--- config.mk ---
export PLATFORM = ihp-sg13g2
export DESIGN_NAME = scan_index_gen_flat
export DESIGN_NICKNAME = d
export VERILOG_FILES = /design/src/rtl/scan_index_gen_pkg.sv /design/src/rtl/scan_index_gen_if.sv /design/src/rtl/scan_index_gen_prescaler.sv /design/src/rtl/scan_index_gen.sv /design/src/flat_wrapper.sv
export SDC_FILE = /design/constraint.sdc
export NUM_CORES = 1
export LEC_CHECK = 0
export BUFFER_PORTS_ARGS = -buffer_cell sg13g2_buf_2
export CORE_AREA = 20 20 83 86
export DETAILED_ROUTE_END_ITERATION = 6
export DIE_AREA = 0 0 103 106
export PLACE_DENSITY = 0.87
export SYNTH_ARGS = -nofsm -noshare
export SYNTH_HDL_FRONTEND = slang
export SYNTH_SLANG_ARGS = --single-unit
export TNS_END_PERCENT = 30
--- constraint.sdc ---
create_clock -name clk -period 1.2 [get_ports clk]
set_input_delay 0.06 -clock clk [delete_from_list [all_inputs] [get_ports clk]]
set_output_delay 0.06 -clock clk [all_outputs]
set_load 0.02 [all_outputs]
--- src/rtl/scan_index_gen_pkg.sv ---
// Shared types and constants for the scan index generator.
package scan_pkg;

  // Sequencer states; BLANK is only reachable when SCAN_BLANK_EN is defined.
  typedef enum logic [1:0] {
    IDLE  = 2'd0,
    SCAN  = 2'd1,
    HOLD  = 2'd2,
    BLANK = 2'd3
  } scan_state_e;

  // Largest channel count the downstream 3-to-8 decoder can address.
  localparam int MAX_CH    = 8;
  localparam int DEF_IDX_W = 3;

  // Counter width for a modulus of div: clog2(div), never narrower than one bit.
  function automatic int PRESC_W(input int div);
    int w;
    w = $clog2(div);
    return (w < 1) ? 1 : w;
  endfunction

endpackage

--- src/rtl/scan_index_gen_if.sv ---
// Host/decoder-side signal bundle of the scan index generator.
interface scan_index_gen_if
  import scan_pkg::*;
#(
  parameter int IDX_W = DEF_IDX_W
);
  logic             start;
  logic             stop;
  logic             mode;
  logic             sel_valid;
  logic [IDX_W-1:0] sel_idx;
  logic             sel_ready;
  logic [IDX_W-1:0] idx_out;
  logic             en_out;
  logic             busy;
  logic             sweep_done;

  // Host side: issues commands and hold requests, observes the decoder drive.
  modport master (
    output start, stop, mode, sel_valid, sel_idx,
    input  sel_ready, idx_out, en_out, busy, sweep_done
  );

  // Sequencer side.
  modport slave (
    input  start, stop, mode, sel_valid, sel_idx,
    output sel_ready, idx_out, en_out, busy, sweep_done
  );
endinterface

--- src/rtl/scan_index_gen_prescaler.sv ---
// Step-rate prescaler: counts 0..CLK_DIV-1 while running, ticks on the last count.
module scan_prescaler
  import scan_pkg::*;
#(
  parameter int CLK_DIV = 50000
) (
  input  logic clk,
  input  logic rst_n,
  input  logic clr_i,
  input  logic run_i,
  output logic tick_o
);
  localparam int           W    = PRESC_W(CLK_DIV);
  localparam logic [W-1:0] LAST = W'(CLK_DIV - 1);

  logic [W-1:0] count_q;
  logic [W-1:0] count_d;

  // With CLK_DIV = 1 the counter sits at 0 and ticks every running cycle.
  assign tick_o = run_i && (count_q == LAST);

  // Next count: clear wins, otherwise wrap on tick or hold when not running.
  always_comb begin
    count_d = count_q;
    if (clr_i) begin
      count_d = {W{1'b0}};
    end else if (run_i) begin
      if (tick_o) begin
        count_d = {W{1'b0}};
      end else begin
        count_d = count_q + W'(1);
      end
    end else begin
      count_d = count_q;
    end
  end

  // Count register.
  always_ff @(posedge clk or negedge rst_n) begin
    if (!rst_n) begin
      count_q <= {W{1'b0}};
    end else begin
      count_q <= count_d;
    end
  end
endmodule

--- src/rtl/scan_index_gen.sv ---
// Scan index generator: drives select/enable of the registered 3-to-8 scan decoder.
// Continuous scan, single sweep, or host-held channel.
// Optional macro SCAN_BLANK_EN: blanks en_out for BLANK_CYCLES after every index step.
module scan_index_gen
  import scan_pkg::*;
#(
  parameter int CLK_DIV      = 50000,
  parameter int NUM_CH       = 8,
  parameter int IDX_W        = DEF_IDX_W,
  parameter int BLANK_CYCLES = 2
) (
  input logic             clk,
  input logic             rst_n,
  scan_index_gen_if.slave bus
);
  localparam logic [IDX_W-1:0] LAST_CH = IDX_W'(NUM_CH - 1);

  scan_state_e      state_q, state_d;
  logic [IDX_W-1:0] idx_q, idx_d;
  logic             en_q, en_d;
  logic             busy_q, busy_d;
  logic             done_q, done_d;
  logic             mode_q, mode_d;

  logic             running_s;
  logic             clr_s;
  logic             tick_s;
  logic             ready_s;
  logic             accept_s;

`ifdef SCAN_BLANK_EN
  localparam int            BW         = PRESC_W(BLANK_CYCLES);
  localparam logic [BW-1:0] BLANK_LAST = BW'(BLANK_CYCLES - 1);
  logic [BW-1:0] blank_q, blank_d;
`endif

  assign running_s = (state_q == SCAN) || (state_q == BLANK);
  // Any start or stop realigns the step grid; outside SCAN/BLANK the count is parked at 0.
  assign clr_s     = bus.start || bus.stop || !running_s;
  assign ready_s   = ((state_q == IDLE) || (state_q == HOLD)) && !bus.start && !bus.stop;
  assign accept_s  = bus.sel_valid && ready_s;

  scan_prescaler #(.CLK_DIV(CLK_DIV)) u_presc (
    .clk    (clk),
    .rst_n  (rst_n),
    .clr_i  (clr_s),
    .run_i  (running_s),
    .tick_o (tick_s)
  );

  // Next state and outputs, priority stop > start > hold request > step tick.
  always_comb begin
    state_d = state_q;
    idx_d   = idx_q;
    en_d    = en_q;
    mode_d  = mode_q;
    done_d  = 1'b0;
`ifdef SCAN_BLANK_EN
    blank_d = blank_q;
`endif
    if (bus.stop) begin
      state_d = IDLE;
      en_d    = 1'b0;
    end else if (bus.start) begin
      state_d = SCAN;
      idx_d   = {IDX_W{1'b0}};
      en_d    = 1'b1;
      mode_d  = bus.mode;
    end else if (accept_s) begin
      state_d = HOLD;
      idx_d   = (bus.sel_idx > LAST_CH) ? LAST_CH : bus.sel_idx;
      en_d    = 1'b1;
    end else if (tick_s) begin
      if (mode_q && (idx_q == LAST_CH)) begin
        // End of a single sweep: park on the last channel with the decoder off.
        state_d = IDLE;
        en_d    = 1'b0;
        done_d  = 1'b1;
      end else begin
        idx_d = (idx_q == LAST_CH) ? {IDX_W{1'b0}} : (idx_q + IDX_W'(1));
`ifdef SCAN_BLANK_EN
        state_d = BLANK;
        en_d    = 1'b0;
        blank_d = BLANK_LAST;
`else
        en_d    = 1'b1;
`endif
      end
    end else begin
      case (state_q)
`ifdef SCAN_BLANK_EN
        BLANK: begin
          if (blank_q == {BW{1'b0}}) begin
            state_d = SCAN;
            en_d    = 1'b1;
          end else begin
            blank_d = blank_q - BW'(1);
          end
        end
`endif
        default: begin
          state_d = state_q;
        end
      endcase
    end
    busy_d = (state_d == SCAN) || (state_d == BLANK);
  end

  // FSM state and registered outputs.
  always_ff @(posedge clk or negedge rst_n) begin
    if (!rst_n) begin
      state_q <= IDLE;
      idx_q   <= {IDX_W{1'b0}};
      en_q    <= 1'b0;
      busy_q  <= 1'b0;
      done_q  <= 1'b0;
      mode_q  <= 1'b0;
    end else begin
      state_q <= state_d;
      idx_q   <= idx_d;
      en_q    <= en_d;
      busy_q  <= busy_d;
      done_q  <= done_d;
      mode_q  <= mode_d;
    end
  end

`ifdef SCAN_BLANK_EN
  // Remaining blank cycles in the current BLANK phase.
  always_ff @(posedge clk or negedge rst_n) begin
    if (!rst_n) begin
      blank_q <= {BW{1'b0}};
    end else begin
      blank_q <= blank_d;
    end
  end
`endif

  assign bus.sel_ready  = ready_s;
  assign bus.idx_out    = idx_q;
  assign bus.en_out     = en_q;
  assign bus.busy       = busy_q;
  assign bus.sweep_done = done_q;
endmodule
--- src/flat_wrapper.sv ---
// flat-port wrapper written by rule: the top's interface ports become plain ports
module scan_index_gen_flat import scan_pkg::*;
#(
  parameter int CLK_DIV      = 50000,
  parameter int NUM_CH       = 8,
  parameter int IDX_W        = DEF_IDX_W,
  parameter int BLANK_CYCLES = 2
)
  (clk, rst_n, bus_start, bus_stop, bus_mode, bus_sel_valid, bus_sel_idx, bus_sel_ready, bus_idx_out, bus_en_out, bus_busy, bus_sweep_done);
  scan_index_gen_if #(.IDX_W(IDX_W)) bus_i ();
  input logic clk;
  input logic rst_n;
  input wire logic [$bits(bus_i.start)-1:0] bus_start;
  input wire logic [$bits(bus_i.stop)-1:0] bus_stop;
  input wire logic [$bits(bus_i.mode)-1:0] bus_mode;
  input wire logic [$bits(bus_i.sel_valid)-1:0] bus_sel_valid;
  input wire logic [$bits(bus_i.sel_idx)-1:0] bus_sel_idx;
  output wire logic [$bits(bus_i.sel_ready)-1:0] bus_sel_ready;
  output wire logic [$bits(bus_i.idx_out)-1:0] bus_idx_out;
  output wire logic [$bits(bus_i.en_out)-1:0] bus_en_out;
  output wire logic [$bits(bus_i.busy)-1:0] bus_busy;
  output wire logic [$bits(bus_i.sweep_done)-1:0] bus_sweep_done;
  assign bus_i.start = bus_start;
  assign bus_i.stop = bus_stop;
  assign bus_i.mode = bus_mode;
  assign bus_i.sel_valid = bus_sel_valid;
  assign bus_i.sel_idx = bus_sel_idx;
  assign bus_sel_ready = bus_i.sel_ready;
  assign bus_idx_out = bus_i.idx_out;
  assign bus_en_out = bus_i.en_out;
  assign bus_busy = bus_i.busy;
  assign bus_sweep_done = bus_i.sweep_done;
  scan_index_gen #(.CLK_DIV(CLK_DIV), .NUM_CH(NUM_CH), .IDX_W(IDX_W), .BLANK_CYCLES(BLANK_CYCLES)) u_core (.clk(clk), .rst_n(rst_n), .bus(bus_i));
endmodule
--- ihp-sg13g2_excerpts/config.mk ---
# Excerpt of ihp-sg13g2/config.mk
# The design's config.mk overrides what is set with ?=.
export DONT_USE_CELLS += \
sg13g2_lgcp_1 \
sg13g2_sighold \
sg13g2_slgcp_1 \
sg13g2_dfrbp_2
export IO_PLACER_V ?= Metal2
export IO_PLACER_H ?= Metal3
export MIN_ROUTING_LAYER    ?= Metal2
export MAX_ROUTING_LAYER    ?= Metal5
--- ihp-sg13g2_excerpts/tech.lef ---
# Excerpt of ihp-sg13g2/lef/sg13g2_tech.lef
LAYER Metal2
  TYPE ROUTING ;
  DIRECTION VERTICAL ;
  PITCH 0.48 ;
  WIDTH 0.20 ;
END Metal2
LAYER Metal3
  TYPE ROUTING ;
  DIRECTION HORIZONTAL ;
  PITCH 0.42 ;
  WIDTH 0.20 ;
END Metal3
LAYER Metal4
  TYPE ROUTING ;
  DIRECTION VERTICAL ;
  PITCH 0.48 ;
  WIDTH 0.20 ;
END Metal4
LAYER Metal5
  TYPE ROUTING ;
  DIRECTION HORIZONTAL ;
  PITCH 0.42 ;
  WIDTH 0.20 ;
END Metal5
# Excerpt of ihp-sg13g2/lef/sg13g2_stdcell.lef
SITE CoreSite
  CLASS CORE ;
  SIZE 0.48 BY 3.78 ;
END CoreSite
--- ihp-sg13g2_excerpts/setRC.tcl ---
# Excerpt of ihp-sg13g2/setRC.tcl
# Resistance in kohm and capacitance in pF, per um of wire. Final timing uses extracted values instead.
set_layer_rc -layer Metal2 -resistance 2.53519E-03 -capacitance 1.69121E-04
set_layer_rc -layer Metal3 -resistance 1.54329E-03 -capacitance 1.82832E-04
set_layer_rc -layer Metal4 -resistance 6.31424E-04 -capacitance 1.66454E-04
set_layer_rc -layer Metal5 -resistance 6.84051E-04 -capacitance 8.57431E-05
set_wire_rc -signal -resistance 2.07259E-03 -capacitance 1.73072E-04
set_wire_rc -clock -resistance 2.48603E-03 -capacitance 1.44812E-04
--- ihp-sg13g2_excerpts/cells.lib ---
/* An excerpt, not the whole library; the values are those that the flow read. Cells: for some kinds
   of gate, the type with the most instances after synthesis. It also covers part of the worst setup
   path after synthesis. Delay tables are given for some arcs of that path, cut to the rows and
   columns near its slews and loads. Where several tables fit an arc's edges, the slowest sets its
   delay; tables that set no delay on this path are left out. Further tables are examples, with
   their first few index points only. Everything else is left out. */
/* ihp-sg13g2/lib/sg13g2_stdcell_typ_1p20V_25C.lib */
library (sg13g2_stdcell_typ_1p20V_25C) {
  delay_model : table_lookup;
  capacitive_load_unit (1,pf);
  leakage_power_unit : "1pW";
  time_unit : "1ns";
  voltage_unit : "1V";
  nom_temperature : 25;
  nom_voltage : 1.2;
  operating_conditions (sg13g2_stdcell_typ_1p20V_25C) {
    process : 1;
    temperature : 25;
    voltage : 1.2;
  }
  power_lut_template (POWER_7x7ds1) {
    variable_1 : input_transition_time;
    variable_2 : total_output_net_capacitance;
  }
  lu_table_template (TIMING_DELAY_7x7ds1) {
    variable_1 : input_net_transition;
    variable_2 : total_output_net_capacitance;
  }
  power_lut_template (passive_POWER_7x1ds1) {
    variable_1 : input_transition_time;
  }
  cell (sg13g2_buf_4) {
    area : 14.5152;
    pin (X) {
      direction : "output";
      function : "A";
      max_capacitance : 1.2;
      timing () {
        related_pin : "A";
        timing_sense : positive_unate;
        timing_type : combinational;
        cell_fall (TIMING_DELAY_7x7ds1) {
          index_1 ("0.0186, 0.0966, 0.174");
          index_2 ("0.001, 0.0936");
          values ( \
            "0.0624446, 0.126646", \
            "0.0998451, 0.165055", \
            "0.124525, 0.191821" \
          );
        }
      }
    }
    pin (A) {
      direction : "input";
      capacitance : 0.00370215;
    }
  }
  cell (sg13g2_dfrbpq_1) {
    area : 48.9888;
    cell_leakage_power : 510.516;
    pin (Q) {
      direction : "output";
      function : "IQ";
      max_capacitance : 0.3;
      timing () {
        related_pin : "CLK";
        timing_sense : non_unate;
        timing_type : rising_edge;
        cell_rise (TIMING_DELAY_7x7ds1) {
          index_1 ("0.0186, 0.0966, 0.174");
          index_2 ("0.001, 0.0234");
          values ( \
            "0.156312, 0.221556", \
            "0.193883, 0.259702", \
            "0.219552, 0.28525" \
          );
        }
      }
    }
    pin (CLK) {
      direction : "input";
      capacitance : 0.00276968;
      internal_power () {
        rise_power (passive_POWER_7x1ds1) {
          index_1 ("0.0186, 0.0966, 0.174");
          values ( \
            "0.0110468, 0.0106605, 0.0106869" \
          );
        }
      }
    }
    pin (D) {
      direction : "input";
      capacitance : 0.00141962;
    }
    pin (RESET_B) {
      direction : "input";
      capacitance : 0.00508666;
    }
    ff (IQ,IQN) {
      clear : "RESET_B'";
      clocked_on : "CLK";
      next_state : "D";
    }
  }
  cell (sg13g2_nand4_1) {
    area : 10.8864;
    pin (Y) {
      direction : "output";
      function : "!(A*B*C*D)";
      max_capacitance : 0.3;
      timing () {
        related_pin : "D";
        timing_sense : negative_unate;
        timing_type : combinational;
        cell_fall (TIMING_DELAY_7x7ds1) {
          index_1 ("0.0186, 0.0966, 0.174, 0.3294, 0.6408");
          index_2 ("0.001, 0.0234");
          values ( \
            "0.0829563, 0.26089", \
            "0.108794, 0.289985", \
            "0.1265, 0.313436", \
            "0.15249, 0.354015", \
            "0.187634, 0.422377" \
          );
        }
      }
    }
    pin (A) {
      direction : "input";
      capacitance : 0.00287103;
    }
    pin (B) {
      direction : "input";
      capacitance : 0.00301034;
    }
    pin (C) {
      direction : "input";
      capacitance : 0.00302907;
    }
    pin (D) {
      direction : "input";
      capacitance : 0.00299934;
    }
  }
  cell (sg13g2_nor2_1) {
    area : 7.2576;
    cell_leakage_power : 82.9235;
    pin (Y) {
      direction : "output";
      function : "!(A+B)";
      max_capacitance : 0.3;
      internal_power () {
        related_pin : "B";
        rise_power (POWER_7x7ds1) {
          index_1 ("0.0186, 0.0966, 0.174");
          index_2 ("0.001, 0.0234, 0.039");
          values ( \
            "0.00214703, 0.00254861, 0.00255102", \
            "0.00206685, 0.00230515, 0.00233929", \
            "0.00221496, 0.00228389, 0.00230219" \
          );
        }
      }
    }
    pin (A) {
      direction : "input";
      capacitance : 0.00304068;
    }
    pin (B) {
      direction : "input";
      capacitance : 0.00291906;
    }
  }
  cell (sg13g2_nor2_2) {
    area : 10.8864;
    pin (Y) {
      direction : "output";
      function : "!(A+B)";
      max_capacitance : 0.3;
      timing () {
        related_pin : "B";
        timing_sense : negative_unate;
        timing_type : combinational;
        cell_rise (TIMING_DELAY_7x7ds1) {
          index_1 ("0.0186, 0.0966");
          index_2 ("0.001, 0.0234, 0.039");
          values ( \
            "0.0310609, 0.0993172, 0.144975", \
            "0.0515849, 0.133242, 0.179925" \
          );
        }
      }
    }
    pin (A) {
      direction : "input";
      capacitance : 0.00580332;
    }
    pin (B) {
      direction : "input";
      capacitance : 0.00560432;
    }
  }
  cell (sg13g2_nor4_2) {
    area : 21.7728;
    pin (Y) {
      direction : "output";
      function : "!(A+B+C+D)";
      max_capacitance : 0.6;
      timing () {
        related_pin : "B";
        timing_sense : negative_unate;
        timing_type : combinational;
        cell_rise (TIMING_DELAY_7x7ds1) {
          index_1 ("0.0186, 0.0966, 0.174");
          index_2 ("0.001, 0.0468");
          values ( \
            "0.106402, 0.381209", \
            "0.131772, 0.407908", \
            "0.148284, 0.429142" \
          );
        }
      }
    }
    pin (A) {
      direction : "input";
      capacitance : 0.00575888;
    }
    pin (B) {
      direction : "input";
      capacitance : 0.00571716;
    }
    pin (C) {
      direction : "input";
      capacitance : 0.00567206;
    }
    pin (D) {
      direction : "input";
      capacitance : 0.00553397;
    }
  }
  cell (sg13g2_xor2_1) {
    area : 14.5152;
    cell_leakage_power : 184.817;
    pin (X) {
      direction : "output";
      function : "(A^B)";
      max_capacitance : 0.3;
      timing () {
        related_pin : "B";
        timing_sense : positive_unate;
        timing_type : combinational;
        when : "!A";
        cell_fall (TIMING_DELAY_7x7ds1) {
          index_1 ("0.0966, 0.174");
          index_2 ("0.001, 0.0234");
          values ( \
            "0.112178, 0.174534", \
            "0.133433, 0.197358" \
          );
        }
      }
    }
    pin (A) {
      direction : "input";
      capacitance : 0.00574527;
    }
    pin (B) {
      direction : "input";
      capacitance : 0.00513561;
    }
  }
}
# Use of the excerpt's cells after synthesis
# synth_cell_usage
cell_type	n	area_um2
dfrbpq_1	23	1126.7
nor2_1	21	152.4
xor2_1	10	145.2
nand4_1	7	76.2
nor4_2	1	21.8
buf_4	1	14.5
nor2_2	1	10.9
other types (17)	62	582.3
total	126	2130.0

# Cell delays on the worst setup path before layout
# OpenSTA, ideal clock, no wires.
# synth_launch
path_type	register -> register
launch_clk_at_ns	0.0000
# synth_arcs
cell_type	pins	edges	input_transition_ns	fanout	load_cap_pF	cell_delay_ns	t_out_ns
dfrbpq_1	CLK to Q	rise to rise	0.0000	5	0.0174	0.1951	0.1951
nand4_1	D to Y	rise to fall	0.0802	1	0.0036	0.1239	0.3190
buf_4	A to X	fall to fall	0.0827	7	0.0255	0.1104	0.4294
nor4_2	B to Y	fall to rise	0.0361	4	0.0144	0.1927	0.6222
nand4_1	D to Y	rise to fall	0.1917	1	0.0050	0.1636	0.7858
xor2_1	B to X	fall to fall	0.1024	1	0.0055	0.1262	0.9119
nor2_2	B to Y	fall to rise	0.0660	1	0.0014	0.0449	0.9569
# synth_capture
arrival_time_ns	0.9569
required_ns	1.0788
path_slack_ns	0.1220

==> impl_metrics.toml <==
[status]
status = "completed"

[cts]
clock_tree_from_tritoncts = "done"
cts_hold_buf = 0
cts_max_level = 2
clock_sink_count = 23
cts-root-to-sink-buffers = 2
clk_pin_slew_worst_paths_ps = 70
clk_latency_ps = 200
clockRootBuffer = "sg13g2_buf_2"
tritoncts.num_buffers = 5

[layout]
layout-drive-gt1-share_pct = 20.6
fin_cells = 160
final_area_um2 = 2450
antenna_cells_inserted = 0
areaGrowthSynthToFinish_pct = 15.0
mostFrequentLayoutCells = "23 x sg13g2_buf_2, 21 x sg13g2_nor2_1, 20 x sg13g2_dfrbpq_1"
layout_commonest_cell = "sg13g2_buf_2"
nets = 170
final_util_pct = 64.9

[floorplan]
core_region_area_um2 = 3770
tap_cells = 0
design.portCount = 16
die_w_um = 103
std_cell_rows = 16
initial_core_util_pct = 56.4
design.die.area_um2 = 10900
die_height_um = 106

[sta]
timing.final.crit_share_pct = 97.5
hold_viol_final = 0
worst_slew_pin_tran_ps = 241
grt_setup_unrepaired = "yes"
finalCriticalPeriod_ps = 1170
slew_headroom_pct = 90.4
max_clock_freq_mhz = 854
post-route-worst-setup-slack_ps = 29.5
finalMaxSlewViolations = 0
fanout_violations = 0
totalNegativeSetupSlack_ps = 0
worst_clock_skew_ps = 11.4
setup_viol = 0

[route]
detail_routed_net_length_per_standard_cell_um = 23.2
final_antenna_net_count = 0
first_iter_violations = 93
maxUsedRoutingLayer = "Metal4"
detailed_route_via_count = 995
metal4WireLength_um = 161
drt_wirelength_um = 3710
wl_metal3_um = 1440
wirelength_metal2_um = 2110
detailedRoute.firstPassIterationCount = 4
via_density_per_instance = 6.22
remaining_drc_errors = 0

[setup_path]
critical-path-slowest-cell = "sg13g2_dfrbpq_1"
critical_path_start_end_classification = "reg2reg"
startpoint_type_of_the_worst_setup_path = "flip-flop"
critical_path_data_arrival_time_ps = 1240
chain_of_cells_forming_the_critical_path = "nor2_1 > nand4_1 > buf_4 > nor4_2 > nor3_1 > nor4_1"
timing.critical_path.slowest_cell_delay_ps = 240
worstSetupEndpointType = "flip-flop"
worst_ep_required_time_ps = 1270
path_max_fanout = 5

[job]
maxCapViolations = 0

[worst_hold_path]
hold_class = "in2reg"

[placement]
place.port_buffers = 15
dpl_cell_area_um2 = 2330
post-place-ws_ps = 42.9
place.detailed.hpwl_um = 2860
place.gp.congestion = 0.460
placed_cells = 151

[global_routing]
grt_antenna_before_repair = 0
grt_pass1_wl_um = 5990
grt_util_all_layers_pct = 5.03
first_global_vias = 999
overflow_after_grt = 0
grt_max_degree = 9

[synth]
synth_xor_xnor_area_share_pct = 10.2
syn_nets = 135
synthesis.yosys.warnings = 1
synth_simple_gate_area_share_pct = 28.1
netlist-cell-type-count = 24
compound_gate_fraction_of_synth_area_pct = 4.85
synth_sequential_area_ratio_pct = 52.9
synth_cells = 126
syn_avg_cell_area_um2 = 16.9
synth.cell_area_um2 = 2130
synth.area.mux_share_pct = 0.852
postSynthRegisterBits = 23
combinational_family_with_the_most_area_after_synthesis = "simple AND/OR/NAND/NOR gates"

[pwr]
total_leakage_power_nw = 94.1
pwr_density_cell_nw_per_um2 = 566
ir_worst_vdd_uv = 3500
[routing by layer]
metal | vias to the layer above | global-route usage (%)
Metal5 | - | 0
Metal4 | 0 | 0
Metal3 | 35 | 7.08
Metal2 | 445 | 14.1
Metal1 | 515 | -
[report_power, final]
group	internal [mW]	total, mW	switching [mW]
clock network	0.0858	0.237	0.151
registers	1.05	1.06	0.0122
logic	0.0359	0.0858	0.0499
[synth_stat cells, drive strengths merged]
library cell / number / area [um^2]
dfrbpq: 23 / 1130
nor2: 22 / 163
xor2: 10 / 145
inv: 8 / 43.5
nand4: 7 / 76.2
nor3: 7 / 63.5
o21ai: 6 / 54.4
nand2: 5 / 36.3
nand2b: 5 / 45.4
nand3: 5 / 45.4
nor4: 5 / 65.3
xnor2: 5 / 72.6
and2: 4 / 36.3
a21oi: 3 / 27.2
nor2b: 3 / 27.2
a22oi: 2 / 21.7
buf: 2 / 21.8
or3: 2 / 27.2
mux2: 1 / 18.1
nand3b: 1 / 12.7
[worst max-delay path: cells and delay by family, from the launching register on]
| kind | cells | cell delay [ps] |
|---|---|---|
| buf+inv | 1 | 120 |
| flops | 1 | 240 |
| simple gates | 5 | 670 |
[worst paths after layout]
path | cells past startpoint | from | to | slack, ps
worst max register to register | 6 | u_core.u_presc.count_q[12] | u_core.bus.idx_out[0] | 30
min in group asynchronous | 1 | rst_n | u_core.u_presc.count_q[12] | 80
worst min-delay path | 2 | bus_start | u_core.bus.sweep_done | 20
worst min register to register | 2 | u_core.bus.idx_out[2] | u_core.bus.idx_out[2] | 330
worst max-delay path | 6 | u_core.u_presc.count_q[12] | u_core.bus.idx_out[0] | 30
max in group asynchronous | 2 | rst_n | u_core.u_presc.count_q[9] | 820
[area by class of cell]
cell class / instances / area (um^2)
clock inverter: 1 / 5.44
multi-input combinational: 93 / 965
clock buffer: 5 / 45.4
inverter: 8 / 43.5
fill: 188 / 1320
sequential: 23 / 1130
timing repair buffer: 30 / 258
[stage by stage]
step | total power [mW] | hold slack (ps)
floorplan | 1.12 | 113
global route | 1.44 | 3.21
global placement | 1.16 | 226
detailed placement | 1.17 | 225
finish | 1.39 | 22.5
CTS | 1.39 | 11.5
[flip-flops by register name (all words and copies together), names as in the netlist]
name                    cells
u_core.mode_q               1
u_core.bus.sweep_done       1
u_core.state_q              1
u_core.u_presc.count_q     16
u_core.bus.en_out           1
u_core.bus.idx_out          3
[repair_timing]
action | in CTS | in global routing
setup endpoints to repair | 0 | 13
setup buffers | 0 | 3
resized for setup | 0 | 7
[kinds of logic (layout without fill, tap and decap cells)]
group | count (synthesis) | count (layout)
AO/OA/AOI/OAI | 11 | 11
XOR/XNOR | 15 | 15
buffers and inverters | 10 | 44
flip-flops | 23 | 23
multiplexers | 1 | 1
AND/OR/NAND/NOR | 66 | 66
(Power assumes the default switching activity.)
